**config.mk**
```make
export PLATFORM = ihp-sg13g2
export DESIGN_NAME = fp_addsub_sched
export DESIGN_NICKNAME = d
export VERILOG_FILES = /design/src/rtl/fp_addsub_sched.sv
export SDC_FILE = /design/constraint.sdc
export NUM_CORES = 1
export LEC_CHECK = 0
export ABC_AREA = 0
export CAP_MARGIN = 5
export CORE_ASPECT_RATIO = 2
export CORE_MARGIN = 18
export CORE_UTILIZATION = 55
export CTS_CLUSTER_DIAMETER = 60
export DETAILED_ROUTE_END_ITERATION = 8
export DONT_BUFFER_PORTS = 1
export PLACE_DENSITY_LB_ADDON = 0.2
export SKIP_CTS_REPAIR_TIMING = 1
export SLEW_MARGIN = 20
export SYNTH_ARGS = -nofsm -noshare
export SYNTH_HDL_FRONTEND = slang
export SYNTH_SLANG_ARGS = --single-unit
```
**constraint.sdc**
```tcl
create_clock -name clk -period 2.5 [get_ports clk]
set_input_delay 0.125 -clock clk [delete_from_list [all_inputs] [get_ports clk]]
set_output_delay 0.125 -clock clk [all_outputs]
set_load 0.03 [all_outputs]
```
**src/rtl/fp_addsub_sched.sv**
```systemverilog
// Round-robin scheduler sharing one fixed-latency FP add/sub datapath between two
// requesters, with credit-based flow control into per-channel response FIFOs.
module fp_addsub_sched #(
   parameter int LAT   = 3,
   parameter int DEPTH = 2
) (
   input  logic        clk,
   input  logic        rst_n,
   input  logic        req0_valid,
   output logic        req0_ready,
   input  logic [31:0] req0_a,
   input  logic [31:0] req0_b,
   input  logic        req0_op,
   input  logic        req1_valid,
   output logic        req1_ready,
   input  logic [31:0] req1_a,
   input  logic [31:0] req1_b,
   input  logic        req1_op,
   output logic        dp_start,
   output logic [31:0] dp_a,
   output logic [31:0] dp_b,
   output logic        dp_op,
   input  logic [31:0] dp_result,
   output logic        rsp0_valid,
   input  logic        rsp0_ready,
   output logic [31:0] rsp0_data,
   output logic        rsp1_valid,
   input  logic        rsp1_ready,
   output logic [31:0] rsp1_data,
   output logic        busy
);

   localparam logic [2:0] DEPTH_C = 3'(DEPTH);
   localparam logic [1:0] LAST_C  = 2'(DEPTH - 1);

   // FIFO pointers wrap at DEPTH-1, storage is always sized for the maximum depth
   function automatic logic [1:0] ptr_inc(input logic [1:0] p);
      if (p == LAST_C) begin
         ptr_inc = 2'd0;
      end else begin
         ptr_inc = p + 2'd1;
      end
   endfunction

   logic                   run_q, run_d;
   logic                   ptr_q, ptr_d;
   logic [1:0][2:0]        credit_q, credit_d;
   logic [1:0][2:0]        cnt_q, cnt_d;
   logic [1:0][1:0]        wr_q, wr_d;
   logic [1:0][1:0]        rd_q, rd_d;
   logic [1:0][3:0][31:0]  mem_q, mem_d;
   logic [LAT:0]           tag_vld_q, tag_vld_d;
   logic [LAT:0]           tag_ch_q, tag_ch_d;
   logic                   dp_start_q, dp_start_d;
   logic [31:0]            dp_a_q, dp_a_d;
   logic [31:0]            dp_b_q, dp_b_d;
   logic                   dp_op_q, dp_op_d;

   logic [1:0]             elig_s;
   logic [1:0]             gnt_s;
   logic [1:0]             wr_s;
   logic [1:0]             pop_s;
   logic [1:0]             rsp_ready_s;

   // Arbitration, issue register and tag pipeline next-state
   always_comb begin
      run_d     = 1'b1;
      elig_s[0] = run_q & req0_valid & (credit_q[0] != 3'd0);
      elig_s[1] = run_q & req1_valid & (credit_q[1] != 3'd0);
      gnt_s[0]  = elig_s[0] & (~elig_s[1] | ~ptr_q);
      gnt_s[1]  = elig_s[1] & (~elig_s[0] | ptr_q);

      if (gnt_s[0]) begin
         ptr_d = 1'b1;
      end else if (gnt_s[1]) begin
         ptr_d = 1'b0;
      end else begin
         ptr_d = ptr_q;
      end

      dp_start_d = gnt_s[0] | gnt_s[1];
      if (gnt_s[0]) begin
         dp_a_d  = req0_a;
         dp_b_d  = req0_b;
         dp_op_d = req0_op;
      end else if (gnt_s[1]) begin
         dp_a_d  = req1_a;
         dp_b_d  = req1_b;
         dp_op_d = req1_op;
      end else begin
         dp_a_d  = 32'h0000_0000;
         dp_b_d  = 32'h0000_0000;
         dp_op_d = 1'b0;
      end

      // Stage LAT lines up with the cycle in which dp_result is valid
      tag_vld_d = {tag_vld_q[LAT-1:0], dp_start_d};
      tag_ch_d  = {tag_ch_q[LAT-1:0], gnt_s[1]};
   end

   // Response FIFO and credit bookkeeping per channel
   always_comb begin
      rsp_ready_s = {rsp1_ready, rsp0_ready};
      mem_d       = mem_q;
      wr_d        = wr_q;
      rd_d        = rd_q;
      cnt_d       = cnt_q;
      credit_d    = credit_q;
      wr_s        = 2'b00;
      pop_s       = 2'b00;
      for (int n = 0; n < 2; n++) begin
         wr_s[n[0]]  = tag_vld_q[LAT] & (tag_ch_q[LAT] == n[0]);
         pop_s[n[0]] = (cnt_q[n[0]] != 3'd0) & rsp_ready_s[n[0]];
         if (wr_s[n[0]]) begin
            mem_d[n[0]][wr_q[n[0]]] = dp_result;
            wr_d[n[0]]              = ptr_inc(wr_q[n[0]]);
         end else begin
            wr_d[n[0]] = wr_q[n[0]];
         end
         if (pop_s[n[0]]) begin
            rd_d[n[0]] = ptr_inc(rd_q[n[0]]);
         end else begin
            rd_d[n[0]] = rd_q[n[0]];
         end
         cnt_d[n[0]]    = cnt_q[n[0]] + {2'b00, wr_s[n[0]]} - {2'b00, pop_s[n[0]]};
         credit_d[n[0]] = credit_q[n[0]] - {2'b00, gnt_s[n[0]]} + {2'b00, pop_s[n[0]]};
      end
   end

   // State registers
   always_ff @(posedge clk or negedge rst_n) begin
      if (!rst_n) begin
         run_q      <= 1'b0;
         ptr_q      <= 1'b0;
         credit_q   <= {DEPTH_C, DEPTH_C};
         cnt_q      <= {3'd0, 3'd0};
         wr_q       <= {2'd0, 2'd0};
         rd_q       <= {2'd0, 2'd0};
         mem_q      <= '0;
         tag_vld_q  <= {(LAT + 1){1'b0}};
         tag_ch_q   <= {(LAT + 1){1'b0}};
         dp_start_q <= 1'b0;
         dp_a_q     <= 32'h0000_0000;
         dp_b_q     <= 32'h0000_0000;
         dp_op_q    <= 1'b0;
      end else begin
         run_q      <= run_d;
         ptr_q      <= ptr_d;
         credit_q   <= credit_d;
         cnt_q      <= cnt_d;
         wr_q       <= wr_d;
         rd_q       <= rd_d;
         mem_q      <= mem_d;
         tag_vld_q  <= tag_vld_d;
         tag_ch_q   <= tag_ch_d;
         dp_start_q <= dp_start_d;
         dp_a_q     <= dp_a_d;
         dp_b_q     <= dp_b_d;
         dp_op_q    <= dp_op_d;
      end
   end

   // Response data is forced to zero whenever the FIFO is empty
   always_comb begin
      if (cnt_q[0] != 3'd0) begin
         rsp0_data = mem_q[0][rd_q[0]];
      end else begin
         rsp0_data = 32'h0000_0000;
      end
      if (cnt_q[1] != 3'd0) begin
         rsp1_data = mem_q[1][rd_q[1]];
      end else begin
         rsp1_data = 32'h0000_0000;
      end
   end

   assign req0_ready = gnt_s[0];
   assign req1_ready = gnt_s[1];
   assign dp_start   = dp_start_q;
   assign dp_a       = dp_a_q;
   assign dp_b       = dp_b_q;
   assign dp_op      = dp_op_q;
   assign rsp0_valid = (cnt_q[0] != 3'd0);
   assign rsp1_valid = (cnt_q[1] != 3'd0);
   assign busy       = (|tag_vld_q) | rsp0_valid | rsp1_valid;

endmodule

```
**ihp-sg13g2_excerpts/config.mk**
```make
# Some lines of ihp-sg13g2/config.mk
# The design's config.mk overrides what is set with ?=.
export DONT_USE_CELLS += \
sg13g2_lgcp_1 \
sg13g2_sighold \
sg13g2_slgcp_1 \
sg13g2_dfrbp_2
export CORE_MARGIN ?= 17.5
export PLACE_DENSITY ?= 0.65
export MIN_ROUTING_LAYER    ?= Metal2
export MAX_ROUTING_LAYER    ?= Metal5
```
**ihp-sg13g2_excerpts/tech.lef**
```lef
# Some lines of ihp-sg13g2/lef/sg13g2_tech.lef
LAYER Metal2
  TYPE ROUTING ;
  DIRECTION VERTICAL ;
  PITCH 0.48 ;
  WIDTH 0.20 ;
END Metal2
LAYER Metal3
  TYPE ROUTING ;
  DIRECTION HORIZONTAL ;
  PITCH 0.42 ;
  WIDTH 0.20 ;
END Metal3
LAYER Metal4
  TYPE ROUTING ;
  DIRECTION VERTICAL ;
  PITCH 0.48 ;
  WIDTH 0.20 ;
END Metal4
LAYER Metal5
  TYPE ROUTING ;
  DIRECTION HORIZONTAL ;
  PITCH 0.42 ;
  WIDTH 0.20 ;
END Metal5
# Some lines of ihp-sg13g2/lef/sg13g2_stdcell.lef
SITE CoreSite
  CLASS CORE ;
  SIZE 0.48 BY 3.78 ;
END CoreSite
```
**ihp-sg13g2_excerpts/setRC.tcl**
```tcl
# Some lines of ihp-sg13g2/setRC.tcl
# kohm/um and pF/um, for estimates until the routed wires are extracted.
set_layer_rc -layer Metal2 -resistance 2.53519E-03 -capacitance 1.69121E-04
set_layer_rc -layer Metal3 -resistance 1.54329E-03 -capacitance 1.82832E-04
set_layer_rc -layer Metal4 -resistance 6.31424E-04 -capacitance 1.66454E-04
set_layer_rc -layer Metal5 -resistance 6.84051E-04 -capacitance 8.57431E-05
set_wire_rc -signal -resistance 2.07259E-03 -capacitance 1.73072E-04
set_wire_rc -clock -resistance 2.48603E-03 -capacitance 1.44812E-04
```
**ihp-sg13g2_excerpts/cells.lib**
```liberty
/* An excerpt, not the whole library; the values are those that the flow read. It holds, for a
   selection of cell families, the type with the most total area after synthesis (run 1). Some cells
   of the worst setup path after layout (run 1) are included. Some of that path's arcs have their
   delay table, in full. Where several tables fit an arc's edges, the slowest sets its delay; tables
   that set no delay on this path are left out. Other cells, attributes and tables are omitted. */
/* ihp-sg13g2/lib/sg13g2_stdcell_typ_1p20V_25C.lib */
library (sg13g2_stdcell_typ_1p20V_25C) {
  delay_model : table_lookup;
  capacitive_load_unit (1,pf);
  leakage_power_unit : "1pW";
  time_unit : "1ns";
  voltage_unit : "1V";
  nom_temperature : 25;
  nom_voltage : 1.2;
  operating_conditions (sg13g2_stdcell_typ_1p20V_25C) {
    process : 1;
    temperature : 25;
    voltage : 1.2;
  }
  lu_table_template (TIMING_DELAY_7x7ds1) {
    variable_1 : input_net_transition;
    variable_2 : total_output_net_capacitance;
  }
  cell (sg13g2_a22oi_1) {
    area : 10.8486;
    cell_leakage_power : 138.865;
    pin (Y) {
      direction : "output";
      function : "!((A1*A2)+(B1*B2))";
      timing () {
        related_pin : "B1";
        timing_sense : negative_unate;
        timing_type : combinational;
        when : "(A1 * !A2)";
        cell_fall (TIMING_DELAY_7x7ds1) {
          index_1 ("0.0186, 0.0966, 0.174, 0.3294, 0.6408, 1.263, 2.5074");
          index_2 ("0.001, 0.0234, 0.039, 0.0648, 0.108, 0.18, 0.3");
          values ( \
            "0.0392895, 0.132523, 0.196442, 0.30198, 0.478713, 0.772767, 1.26256", \
            "0.0650739, 0.169775, 0.234439, 0.340291, 0.517098, 0.811561, 1.30114", \
            "0.0807496, 0.201356, 0.269038, 0.376183, 0.553323, 0.847641, 1.33809", \
            "0.101953, 0.253105, 0.329126, 0.443632, 0.624518, 0.919581, 1.40981", \
            "0.129183, 0.333669, 0.427206, 0.559187, 0.756708, 1.06264, 1.55541", \
            "0.164868, 0.452975, 0.575339, 0.742205, 0.976654, 1.3183, 1.8381", \
            "0.213162, 0.613124, 0.787726, 1.0131, 1.31454, 1.73101, 2.32556" \
          );
        }
      }
    }
    pin (A1) {
      direction : "input";
      capacitance : 0.00310361;
    }
    pin (A2) {
      direction : "input";
      capacitance : 0.00309569;
    }
    pin (B1) {
      direction : "input";
      capacitance : 0.00303787;
    }
    pin (B2) {
      direction : "input";
      capacitance : 0.00301539;
    }
  }
  cell (sg13g2_buf_1) {
    area : 7.2576;
    pin (X) {
      direction : "output";
      function : "A";
      timing () {
        related_pin : "A";
        timing_sense : positive_unate;
        timing_type : combinational;
        cell_rise (TIMING_DELAY_7x7ds1) {
          index_1 ("0.0186, 0.0966, 0.174, 0.3294, 0.6408, 1.263, 2.5074");
          index_2 ("0.001, 0.0234, 0.039, 0.0648, 0.108, 0.18, 0.3");
          values ( \
            "0.0497009, 0.115315, 0.158891, 0.230819, 0.350969, 0.551218, 0.884669", \
            "0.0829743, 0.149228, 0.192875, 0.26469, 0.385024, 0.585176, 0.91895", \
            "0.103788, 0.170779, 0.214343, 0.286279, 0.406452, 0.606907, 0.940268", \
            "0.132908, 0.202704, 0.246186, 0.317797, 0.437829, 0.63809, 0.971759", \
            "0.172056, 0.249008, 0.292117, 0.363637, 0.483223, 0.683356, 1.01661", \
            "0.224761, 0.315172, 0.358203, 0.429152, 0.5489, 0.747993, 1.08054", \
            "0.295565, 0.406667, 0.45348, 0.525325, 0.64542, 0.845755, 1.1786" \
          );
        }
      }
    }
    pin (A) {
      direction : "input";
      capacitance : 0.00226339;
    }
  }
  cell (sg13g2_dfrbpq_1) {
    area : 48.9888;
    cell_leakage_power : 510.516;
    pin (Q) {
      direction : "output";
      function : "IQ";
    }
    pin (CLK) {
      direction : "input";
      capacitance : 0.00276968;
    }
    pin (D) {
      direction : "input";
      capacitance : 0.00141962;
    }
    pin (RESET_B) {
      direction : "input";
      capacitance : 0.00508666;
    }
    ff (IQ,IQN) {
      clear : "RESET_B'";
      clocked_on : "CLK";
      next_state : "D";
    }
  }
  cell (sg13g2_mux2_1) {
    area : 18.144;
    cell_leakage_power : 246.339;
    pin (X) {
      direction : "output";
      function : "(!S*A0)+(S*A1)";
    }
    pin (A0) {
      direction : "input";
      capacitance : 0.00278055;
    }
    pin (A1) {
      direction : "input";
      capacitance : 0.00288461;
    }
    pin (S) {
      direction : "input";
      capacitance : 0.00505031;
    }
  }
  cell (sg13g2_nor2b_1) {
    area : 9.072;
    cell_leakage_power : 130.258;
    pin (Y) {
      direction : "output";
      function : "!(A+!B_N)";
    }
    pin (A) {
      direction : "input";
      capacitance : 0.00292348;
    }
    pin (B_N) {
      direction : "input";
      capacitance : 0.00226593;
    }
  }
}
```
* The excerpt's cells in the synthesized netlist (run 1)
** Instances and area
- dfrbpq_1 :: count 351, area of all instances 17195.1 sq um
- mux2_1 :: count 260, area of all instances 4717.4 sq um
- a22oi_1 :: count 65, area of all instances 705.2 sq um
- nor2b_1 :: count 68, area of all instances 616.9 sq um
- buf_1 :: count 46, area of all instances 333.8 sq um
- other types (27) :: count 274, area of all instances 4768.2 sq um
- all cells :: count 1064, area of all instances 28336.7 sq um

* Slew, load and delay along the final worst setup path (run 1)
Extracted parasitics: loads include the wires, and delays are computed at the effective capacitance, not at the whole load.
** Launch
- Path kind :: register -> register
- Launch clock arrival :: 0.2741 ns
** Arcs
- dfrbpq_1 :: pins CLK to Q, edge in and out rise to rise, input wire delay 0.0000 ns, slew at the input 0.0245 ns, fanout 4, output load 0.0215 pF, cell delay 0.2186 ns, arrival at the output 0.4927 ns
- nor2b_1 :: pins B_N to Y, edge in and out rise to rise, input wire delay 0.0002 ns, slew at the input 0.0942 ns, fanout 2, output load 0.0097 pF, cell delay 0.1552 ns, arrival at the output 0.6481 ns
- nand2b_1 :: pins B to Y, edge in and out rise to fall, input wire delay 0.0001 ns, slew at the input 0.1030 ns, fanout 1, output load 0.0075 pF, cell delay 0.0937 ns, arrival at the output 0.7418 ns
- a21oi_2 :: pins A1 to Y, edge in and out fall to rise, input wire delay 0.0001 ns, slew at the input 0.0626 ns, fanout 4, output load 0.0269 pF, cell delay 0.1356 ns, arrival at the output 0.8775 ns
- buf_8 :: pins A to X, edge in and out rise to rise, input wire delay 0.0004 ns, slew at the input 0.1393 ns, fanout 8, output load 0.0493 pF, cell delay 0.1264 ns, arrival at the output 1.0043 ns
- buf_8 :: pins A to X, edge in and out rise to rise, input wire delay 0.0005 ns, slew at the input 0.0411 ns, fanout 8, output load 0.0388 pF, cell delay 0.0813 ns, arrival at the output 1.0862 ns
- buf_1 :: pins A to X, edge in and out rise to rise, input wire delay 0.0011 ns, slew at the input 0.0325 ns, fanout 8, output load 0.0371 pF, cell delay 0.1593 ns, arrival at the output 1.2466 ns
- buf_1 :: pins A to X, edge in and out rise to rise, input wire delay 0.0006 ns, slew at the input 0.1564 ns, fanout 8, output load 0.0382 pF, cell delay 0.2069 ns, arrival at the output 1.4541 ns
- buf_1 :: pins A to X, edge in and out rise to rise, input wire delay 0.0005 ns, slew at the input 0.1612 ns, fanout 8, output load 0.0350 pF, cell delay 0.1994 ns, arrival at the output 1.6540 ns
- buf_1 :: pins A to X, edge in and out rise to rise, input wire delay 0.0003 ns, slew at the input 0.1485 ns, fanout 8, output load 0.0397 pF, cell delay 0.2087 ns, arrival at the output 1.8630 ns
- a22oi_1 :: pins B1 to Y, edge in and out rise to fall, input wire delay 0.0010 ns, slew at the input 0.1673 ns, fanout 1, output load 0.0069 pF, cell delay 0.1106 ns, arrival at the output 1.9746 ns
- dlygate4sd3_1 :: pins A to X, edge in and out fall to fall, input wire delay 0.0001 ns, slew at the input 0.0801 ns, fanout 1, output load 0.0058 pF, cell delay 0.4096 ns, arrival at the output 2.3843 ns
- inv_1 :: pins A to Y, edge in and out fall to rise, input wire delay 0.0001 ns, slew at the input 0.0446 ns, fanout 1, output load 0.0040 pF, cell delay 0.0366 ns, arrival at the output 2.4210 ns
** End of the path
- Data arrival time :: 2.4210 ns
- Required time :: 2.6565 ns
- Path slack :: 0.2355 ns

==> summary.md, run 1 <==
| Metric | Value |
|---|---|
| Post-synth cell types | `32` |
| Number of antenna violations at the first check in global routing | `0` |
| Number of global-route vias before repair | `9232` |
| Routability cong. | `0.610` |
| Detail Placement HPWL | `34700 um` |
| Fin nets | `1429` |
| Minimum clock period | `2.26 ns` |
| Tap cell count | `0` |
| Failing checks | `negative hold slack` |
| Global-route usage over all layers | `0.0914` |
| Chip height | `357 um` |
| Post-synthesis sequential area ratio | `0.607` |
| Final worst-path setup slack | `0.235 ns` |
| Yosys warnings | `1` |
| First-pass GRT wire length | `72400 um` |
| First-pass iteration count of the detailed router | `4` |
| Row Count | `84` |
| FMAX | `442 MHz` |
| Fin util | `0.648` |
| P_leak | `1430 nW` |
| Class of the most critical hold timing path | `input pin to async pin` |
| Top cells by area, synth | `dfrbpq_1 61%, mux2_1 17%, mux4_1 8.6%` |
| Mapped Area | `28300 um2` |
| Critical Path Fanout Max | `8` |
| H-tree levels | `3` |
| Drc violations | `0` |
| Crit Path Category | `flip-flop to flip-flop` |
| Ys flop type | `dfrbpq_1` |
| Critical Path Start Type | `flip-flop` |
| Slew HR | `0.794` |
| Hold slack | `-0.0227 ns` |
| Peak VDD IR | `0.00386 V` |
| Total die area | `70200 um2` |
| Critical Path End Type | `flip-flop` |
| Start point of the critical path | `credit_q[1]$_DFF_PN1_` |
| Crit share post-route | `0.906` |
| WL per Instance | `43.1 um` |
| Clk_skew | `0.00710 ns` |
| Sinks on Clock Net | `351` |
| Clk Tree Root Cell | `buf_16` |
| CTS tree | `done` |
| CTS Buffer Depth | `3` |
| Leading area contributor after synthesis | `dfrbpq_1` |
| Fin area | `32900 um2` |
| Area share of the largest cell type after synthesis | `0.607` |
| Hold Vio Cnt, Final | `6` |
| Max-cap violations | `0` |
| Antenna Nets Post-Route | `0` |
| Max-fanout violation count | `0` |
| TritonCTS buffer count | `53` |
| Power Dens Cells | `596 nW/um2` |
| Final Slew Violations | `0` |
| Total congestion overflow | `0` |
| Io pins | `303` |
| RSZ-0062 raised after global routing | `false` |
| Most common cell in the netlist | `dfrbpq_1` |
| Largest net degree at the start of global routing | `352` |
| Clock transition at path regs | `0.02 ns` |
| P&R area growth vs syn | `16.1%` |
| Critical path required time | `2.66 ns` |
| PortBufs | `0` |
| ANT cells | `0` |
| Register-to-register setup slack | `0.24 ns` |
| Fillers | `2073` |
| Setup TNS | `0 ns` |
| Final setup vio count | `0` |
| Mean area per synthesized cell | `26.6 um2` |
| Synth top cells by count | `351 x dfrbpq_1, 260 x mux2_1, 76 x inv_1` |
| Total core area | `50800 um2` |
| Via-to-Cell Ratio | `7.11` |
| Initial Util | `0.558` |
| Register bit total from synthesis | `351` |
| Reg2reg end | `dp_a[11]$_DFF_PN0_` |
| CP Capture Point | `dp_a[11]$_DFF_PN0_` |
| DRT iter0 DRCs | `455` |
| Syn nets | `1232` |
| Die X | `197 um` |
| Gate Count Post-Synth | `1064` |
| Status | `finished with violations` |
| Worst-Margin Slew | `0.515 ns` |
| Worst slack, placed | `0.768 ns` |
| Cell Area, Placed | `27700 um2` |
| Routed vias | `8981` |
| Share of layout cells above drive strength 1 | `0.0712` |
| Reg2Reg Depth | `12` |
| Post-Route WL | `54400 um` |
| Crit path DAT | `2.42 ns` |
| Later-pin clock latency in the skew report | `0.28 ns` |
| Worst reg2reg path startpoint | `credit_q[1]$_DFF_PN1_` |
power breakdown:
part | total (mW) | internal (mW) | switching, mW
sequential | 10.1 | 9.43 | 0.690
clock | 4.96 | 3.31 | 1.65
combinational | 4.54 | 2.45 | 2.09
total | 19.6 | 15.2 | 4.42
stage by stage:
| step | power [mW] | std cells | hold slack (ns) |
|---|---|---|---|
| after floorplan | 13.7 | 1064 | 0.184 |
| after global placement | 14.3 | 1044 | 0.187 |
| after detailed placement | 14.4 | 1044 | 0.184 |
| after CTS | 19.4 | 1102 | -0.0776 |
| after global routing | 20.3 | 1264 | 0.0123 |
| final | 19.6 | 1264 | -0.0227 |
flip-flops by register name, indices dropped and copies added, names as in the netlist, 4 cells and up:
name	cells
mem_q	256
dp_a	32
dp_b	32
cnt_q	6
credit_q	6
rd_q	4
tag_ch_q	4
tag_vld_q	4
wr_q	4
routing by layer:
layer | vias up | wire, um | share of wire | track usage
Metal5 | - | 0 | 0 | 0
Metal2 | 4335 | 28900 | 0.53 | 0.224
Metal3 | 147 | 24400 | 0.45 | 0.149
Metal4 | 0 | 1090 | 0.020 | 0.000882
Metal1 | 4499 | - | - | -
cells by family (layout without fill, tap and decap cells):
| logic type | Yosys count | count (layout) | share of synthesized area |
|---|---|---|---|
| AOI/OAI and AO/OA | 81 | 81 | 0.0302 |
| DFF | 351 | 351 | 0.607 |
| other | 1 | 1 | 0.000256 |
| muxes | 324 | 324 | 0.253 |
| xor gates and xnor gates | 16 | 16 | 0.00820 |
| and+or+nand+nor | 115 | 115 | 0.0385 |
| buffers and inverters | 176 | 376 | 0.0635 |
placed cells by master (no fill, tap or decap), drive strengths merged:
cell type	instances
tiehi	1
and2	3
inv	77
a21oi	8
and3	1
xor2	1
mux2	260
nand2	8
nor4	1
o21ai	8
xnor2	15
nand2b	7
a22oi	65
dlygate4sd3	162
dfrbpq	351
or2	1
mux4	64
buf	137
nor2b	70
nand3	6
nor2	6
nor3	9
nand3b	3
worst min path at each step:
| stage | start | endpoint | slack [ns] | cells past startpoint |
|---|---|---|---|---|
| floorplan | tag_ch_q[0]$_DFF_PN0_ | tag_ch_q[1]$_DFF_PN0_ | 0.18 | 0 |
| global placement | tag_ch_q[0]$_DFF_PN0_ | tag_ch_q[1]$_DFF_PN0_ | 0.19 | 0 |
| detailed placement | tag_ch_q[0]$_DFF_PN0_ | tag_ch_q[1]$_DFF_PN0_ | 0.18 | 0 |
| CTS | req1_a[10] | dp_a[10]$_DFF_PN0_ | -0.08 | 2 |
| global route | rst_n | dp_b[7]$_DFF_PN0_ | 0.01 | 0 |
| finish | rst_n | dp_b[7]$_DFF_PN0_ | -0.02 | 0 |
area by class of cell:
class	instances	area, um2	area share
Multi-Input combinational cell	536	9340	0.284
Sequential cell	351	17200	0.523
Inverter	76	414	0.0126
Timing Repair Buffer	242	3350	0.102
Clock buffer	57	2590	0.0786
Clock inverter	1	5.44	0.000165
Tie cell	1	7.26	0.000221
worst max-delay path, stage by stage (launching register included):
cell and delay [ns]:
dfrbpq_1 0.22, nor2b_1 0.16, nand2b_1 0.09, a21oi_2 0.14, buf_8 0.13, buf_8 0.08, buf_1 0.16, buf_1 0.21
buf_1 0.20, buf_1 0.21, a22oi_1 0.11, dlygate4sd3_1 0.41, inv_1 0.04
(Power assumes the default switching activity.)
==> run 2, diff against run 1 <==
- RECOVER_POWER: default -> 50
==> summary.md, run 2 (synthesis gave the netlist of run 1 again) <==
| Metric | Value |
|---|---|
| Wl on Metal2 | `29100 um` |
| CP Capture Point | `dp_a[11]$_DFF_PN0_` |
| Final Slew Violations | `0` |
| DRT iter0 DRCs | `458` |
| Combinational share of power | `0.231` |
| Chip height | `357 um` |
| Top Layer Used | `Metal4` |
| Most frequent cells in the layout | `351 x dfrbpq_1, 260 x mux2_1, 162 x dlygate4sd3_1` |
| Clk Tree Root Cell | `buf_16` |
| Critical Path, Cell by Cell | `nor2b_1, nand2b_1, a21oi_2, buf_8, buf_8, buf_1, buf_1, buf_1, buf_1, a22oi_1, dlygate4sd3_1, inv_1` |
| P&R area growth vs syn | `16.0%` |
| Critical Path Fanout Max | `8` |
| Setup TNS | `0 ns` |
| Share of layout cells above drive strength 1 | `0.0688` |
| Power Dens Cells | `597 nW/um2` |
| P_leak | `1430 nW` |
| Slowest CP cell | `dlygate4sd3_1` |
| Number of global-route vias before repair | `9232` |
| Total die area | `70200 um2` |
| Crit path DAT | `2.42 ns` |
| TritonCTS buffer count | `53` |
| Placed instance count | `1044` |
| RSZ-0062 raised after global routing | `false` |
| Commonest non-fill, non-tap cell in the layout | `dfrbpq_1` |
| Critical path required time | `2.66 ns` |
| Global-route usage over all layers | `0.0914` |
| Critical Path Start Type | `flip-flop` |
| Routability cong. | `0.610` |
| Reg2reg end | `dp_a[11]$_DFF_PN0_` |
| Flop pwr share | `0.516` |
| CP max stage delay | `0.41 ns` |
| Crit Path Category | `flip-flop to flip-flop` |
| Largest net degree at the start of global routing | `352` |
| Via-to-Cell Ratio | `7.11` |
| Total core area | `50800 um2` |
| CTS Buffer Depth | `3` |
| Register-to-register setup slack | `0.24 ns` |
| Critical Path End Type | `flip-flop` |
| Start point of the critical path | `credit_q[1]$_DFF_PN1_` |
| Clock Power Share | `0.253` |
| Antenna Nets Post-Route | `0` |
| WL per Instance | `43.1 um` |
| Tap cell count | `0` |
| Later-pin clock latency in the skew report | `0.28 ns` |
| Drc violations | `0` |
| Crit-path most repeated cell | `buf_1` |
| Row Count | `84` |
| Slew HR | `0.794` |
| FMAX | `442 MHz` |
| Failing checks | `negative hold slack` |
| Sinks on Clock Net | `351` |
| Metal3 WL | `24400 um` |
| Max reg flops | `256` |
| Clock transition at path regs | `0.02 ns` |
| Fin cells | `1264` |
| Clk_skew | `0.00710 ns` |
| Hold Vio Cnt, Final | `6` |
| Status | `finished with violations` |
| CTS tree | `done` |
| Worst-Margin Slew | `0.515 ns` |
| Pint | `15.2 mW` |
| Final setup vio count | `0` |
| Initial Util | `0.558` |
| Die X | `197 um` |
| Peak VDD IR | `0.00386 V` |
| Switching pwr | `4.42 mW` |
| First-pass GRT wire length | `72400 um` |
| Max-fanout violation count | `0` |
| Io pins | `303` |
| Minimum clock period | `2.26 ns` |
| Fin nets | `1429` |
| Post-Route WL | `54400 um` |
| First-pass iteration count of the detailed router | `4` |
| PortBufs | `0` |
| H-tree levels | `3` |
| Switching Share | `0.226` |
| Class of the most critical hold timing path | `input pin to async pin` |
| Reg2Reg Depth | `12` |
| Routed vias | `8983` |
| Metal4 Wirelength | `969 um` |
| Max-cap violations | `0` |
| Crit share post-route | `0.906` |
| ANT cells | `0` |
| Total congestion overflow | `0` |
| Number of antenna violations at the first check in global routing | `0` |
| Worst reg2reg path startpoint | `credit_q[1]$_DFF_PN1_` |
| Most flop-heavy register | `mem_q` |
| Detail Placement HPWL | `34700 um` |
| Hold slack | `-0.0237 ns` |
run 2: cell count changes in the layout (fill, tap and decap cells not counted):
cell      delta
nand2_1      +1
nand2_2      -1
nand2b_1     +1
nand2b_2     -1
nor2b_1      +1
nor2b_2      -1
run 2: worst min-delay path by stage:
stage / to / slack [ns] / cells past startpoint
detailed placement: tag_ch_q[1]$_DFF_PN0_ / 0.18 / 0
floorplan: tag_ch_q[1]$_DFF_PN0_ / 0.18 / 0
finish: dp_b[7]$_DFF_PN0_ / -0.02 / 0
global placement: tag_ch_q[1]$_DFF_PN0_ / 0.19 / 0
CTS: dp_a[10]$_DFF_PN0_ / -0.08 / 2
global route: dp_b[7]$_DFF_PN0_ / 0.01 / 0
run 2: area by class of cell:
cell class	count	area [um2]
clock buffers	57	2590
fillers	2075	17900
clock inverters	1	5.44
tie cells	1	7.26
repair buffers	242	3350
inverters	76	414
flip-flops and latches	351	17200
multi-input cells	536	9320
run 2: worst max-delay path, delay by kind of cell (launching register included):
| kind | cells | cell delay [ns] |
|---|---|---|
| buf+inv | 8 | 1.44 |
| compound gates | 2 | 0.25 |
| flops | 1 | 0.22 |
| simple gates | 2 | 0.25 |
run 2: per-layer routing:
layer,up-vias,track usage
Metal1,4500,-
Metal2,4339,0.224
Metal3,144,0.149
Metal4,0,0.000882
Metal5,-,0
run 2: power by group through the flow:
stage               Sequential, mW  Combinational (mW)  Clock, mW
floorplan                     9.93                3.77          0
detailed placement            10.2                4.23          0
global placement              10.2                4.20          0
finish                        10.1                4.53       4.96
global route                  10.2                4.85       5.20
CTS                           10.1                4.24       5.00
run 2: metrics by stage:
step | instance area, um2 | hold slack, ns | total power, mW | setup WS, ns | utilization
after global placement | 27700 | 0.187 | 14.3 | 0.845 | 0.545
after floorplan | 28300 | 0.184 | 13.7 | 1.42 | -
final | 32900 | -0.0237 | 19.6 | 0.235 | 0.648
after detailed placement | 27700 | 0.184 | 14.4 | 0.768 | 0.545
after global routing | 32900 | 0.0123 | 20.3 | 0.0950 | 0.648
after CTS | 30200 | -0.0776 | 19.4 | 0.624 | 0.596
==> run 3, diff against run 2 <==
- PLACE_DENSITY: default -> 0.74
- PLACE_DENSITY_LB_ADDON: 0.2 -> default
==> summary.md, run 3 (synthesis gave the netlist of run 1 again) <==
| Metric | Value |
|---|---|
| Status | `finished with violations` |
| Failing checks | `negative hold slack` |
| Io pins | `303` |
| Hold slack | `-0.00998 ns` |
| Worst-Margin Slew | `0.781 ns` |
| Register area | `17200 um2` |
| Critical Path Fanout Max | `8` |
| Total die area | `70200 um2` |
| Critical Path Start Type | `flip-flop` |
| Metal4 Wirelength | `1390 um` |
| Reg2Reg Depth | `11` |
| Pint | `15.2 mW` |
| Final Slew Violations | `0` |
| CTS Buffer Depth | `3` |
| Post-Route WL | `56500 um` |
| Max reg flops | `256` |
| Critical Path End Type | `flip-flop` |
| Later-pin clock latency in the skew report | `0.28 ns` |
| Max-fanout violation count | `0` |
| Final setup vio count | `0` |
| Max-cap violations | `0` |
| Multi-input gate area | `9310 um2` |
| Power Dens Cells | `598 nW/um2` |
| Clk Tree Root Cell | `buf_16` |
| Sinks on Clock Net | `351` |
| Start point of the critical path | `credit_q[3]$_DFF_PN0_` |
| Crit share post-route | `0.996` |
| Slew HR | `0.689` |
| CTS tree | `done` |
| Global-route usage over all layers | `0.0916` |
| Hold Vio Cnt, Final | `1` |
| P&R area growth vs syn | `15.9%` |
| Row Count | `84` |
| Register-to-register setup slack | `0.009 ns` |
| Switching pwr | `4.46 mW` |
| Peak VDD IR | `0.00941 V` |
| Antenna Nets Post-Route | `0` |
| Flop pwr share | `0.517` |
| Crit Path Category | `flip-flop to flip-flop` |
| Most flop-heavy register | `mem_q` |
| Minimum clock period | `2.49 ns` |
| Die X | `197 um` |
| Worst reg2reg path startpoint | `credit_q[3]$_DFF_PN0_` |
| Class of the most critical hold timing path | `input pin to async pin` |
| Drc violations | `0` |
| Wl on Metal2 | `29600 um` |
| Combinational share of power | `0.229` |
| WL per Instance | `44.5 um` |
| Largest net degree at the start of global routing | `352` |
| Number of antenna violations at the first check in global routing | `0` |
| Placed instance count | `1049` |
| Most frequent cells in the layout | `351 x dfrbpq_1, 260 x mux2_1, 163 x dlygate4sd3_1` |
| Switching Share | `0.227` |
| First-pass iteration count of the detailed router | `5` |
| Number of global-route vias before repair | `9312` |
| FMAX | `401 MHz` |
| TritonCTS buffer count | `53` |
| Reg2reg end | `dp_a[0]$_DFF_PN0_` |
| Via-to-Cell Ratio | `7.31` |
| Detail Placement HPWL | `34900 um` |
| Clock transition at path regs | `0.03 ns` |
| P_leak | `1440 nW` |
| Fillers | `2014` |
| Total core area | `50800 um2` |
| Routed vias | `9283` |
| Critical path required time | `2.66 ns` |
| Clock Power Share | `0.254` |
| Clk_skew | `0.00670 ns` |
| ANT cells | `0` |
| Fin cells | `1270` |
| Share of layout cells above drive strength 1 | `0.0598` |
| Metal3 WL | `25400 um` |
| Commonest non-fill, non-tap cell in the layout | `dfrbpq_1` |
| Fin nets | `1435` |
| Overall Power | `19.6 mW` |
| Total congestion overflow | `0` |
| CP Capture Point | `dp_a[0]$_DFF_PN0_` |
| H-tree levels | `3` |
| PortBufs | `0` |
| DRT iter0 DRCs | `576` |
| Crit path DAT | `2.65 ns` |
| First-pass GRT wire length | `72600 um` |
| Tap cell count | `0` |
| Routability cong. | `0.627` |
| Initial Util | `0.558` |
| Chip height | `357 um` |
## run 3: cell count changes in the layout (fill, tap and decap cells not counted), sizes merged
cell	previous run	this run
buf	137	142
dlygate4sd3	162	163
## run 3: worst min path at each step
| stage | start | to | slack (ns) | depth (start not counted) |
|---|---|---|---|---|
| after global routing | req0_b[0] | dp_b[0]$_DFF_PN0_ | -0.02 | 2 |
| after CTS | req1_a[17] | dp_a[17]$_DFF_PN0_ | -0.08 | 2 |
| final | rst_n | dp_a[16]$_DFF_PN0_ | -0.01 | 0 |
| after detailed placement | tag_ch_q[0]$_DFF_PN0_ | tag_ch_q[1]$_DFF_PN0_ | 0.19 | 0 |
| after global placement | tag_ch_q[2]$_DFF_PN0_ | tag_ch_q[3]$_DFF_PN0_ | 0.18 | 0 |
| after floorplan | tag_ch_q[0]$_DFF_PN0_ | tag_ch_q[1]$_DFF_PN0_ | 0.18 | 0 |
## run 3: area by class of cell
class	count	share of cell area
Clock buffer	57	0.0787
Clock inverter	1	0.000166
Inverter	76	0.0126
Multi-Input combinational cell	536	0.284
Sequential cell	351	0.524
Tie cell	1	0.000221
Timing Repair Buffer	248	0.101
## run 3: critical path, cell delays in order, from the launching register on
cell	delay, ns
dfrbpq_1	0.19
nand2b_1	0.16
o21ai_1	0.12
nor2b_2	0.23
buf_1	0.23
buf_1	0.21
buf_1	0.20
buf_1	0.20
buf_1	0.21
a22oi_1	0.14
dlygate4sd3_1	0.43
inv_1	0.05
## run 3: layer usage
metal	share of wire	global-route usage	up-vias
Metal4	0.025	0	0
Metal5	0	0	-
Metal2	0.52	0.224	4590
Metal1	-	-	4513
Metal3	0.45	0.150	180
## run 3: per-stage QoR
step / TNS (ns) / cell area, um2 / utilization / hold slack (ns) / setup WS (ns)
3_3_place_gp: 0 / 27600 / 0.544 / 0.185 / 0.768
4_1_cts: 0 / 30200 / 0.595 / -0.0816 / 0.428
3_5_place_dp: 0 / 27600 / 0.544 / 0.187 / 0.691
2_1_floorplan: 0 / 28300 / - / 0.184 / 1.42
5_1_grt: -0.881 / 32800 / 0.647 / -0.0235 / -0.145
6_report: 0 / 32800 / 0.647 / -0.00998 / 0.00929
## run 3: power groups by stage
stage,Clock (mW),Combinational (mW),Sequential [mW]
after floorplan,0,3.77,9.93
after global placement,0,4.14,10.2
after detailed placement,0,4.19,10.2
after CTS,4.97,4.20,10.2
after global routing,5.19,4.81,10.3
final,4.98,4.50,10.2
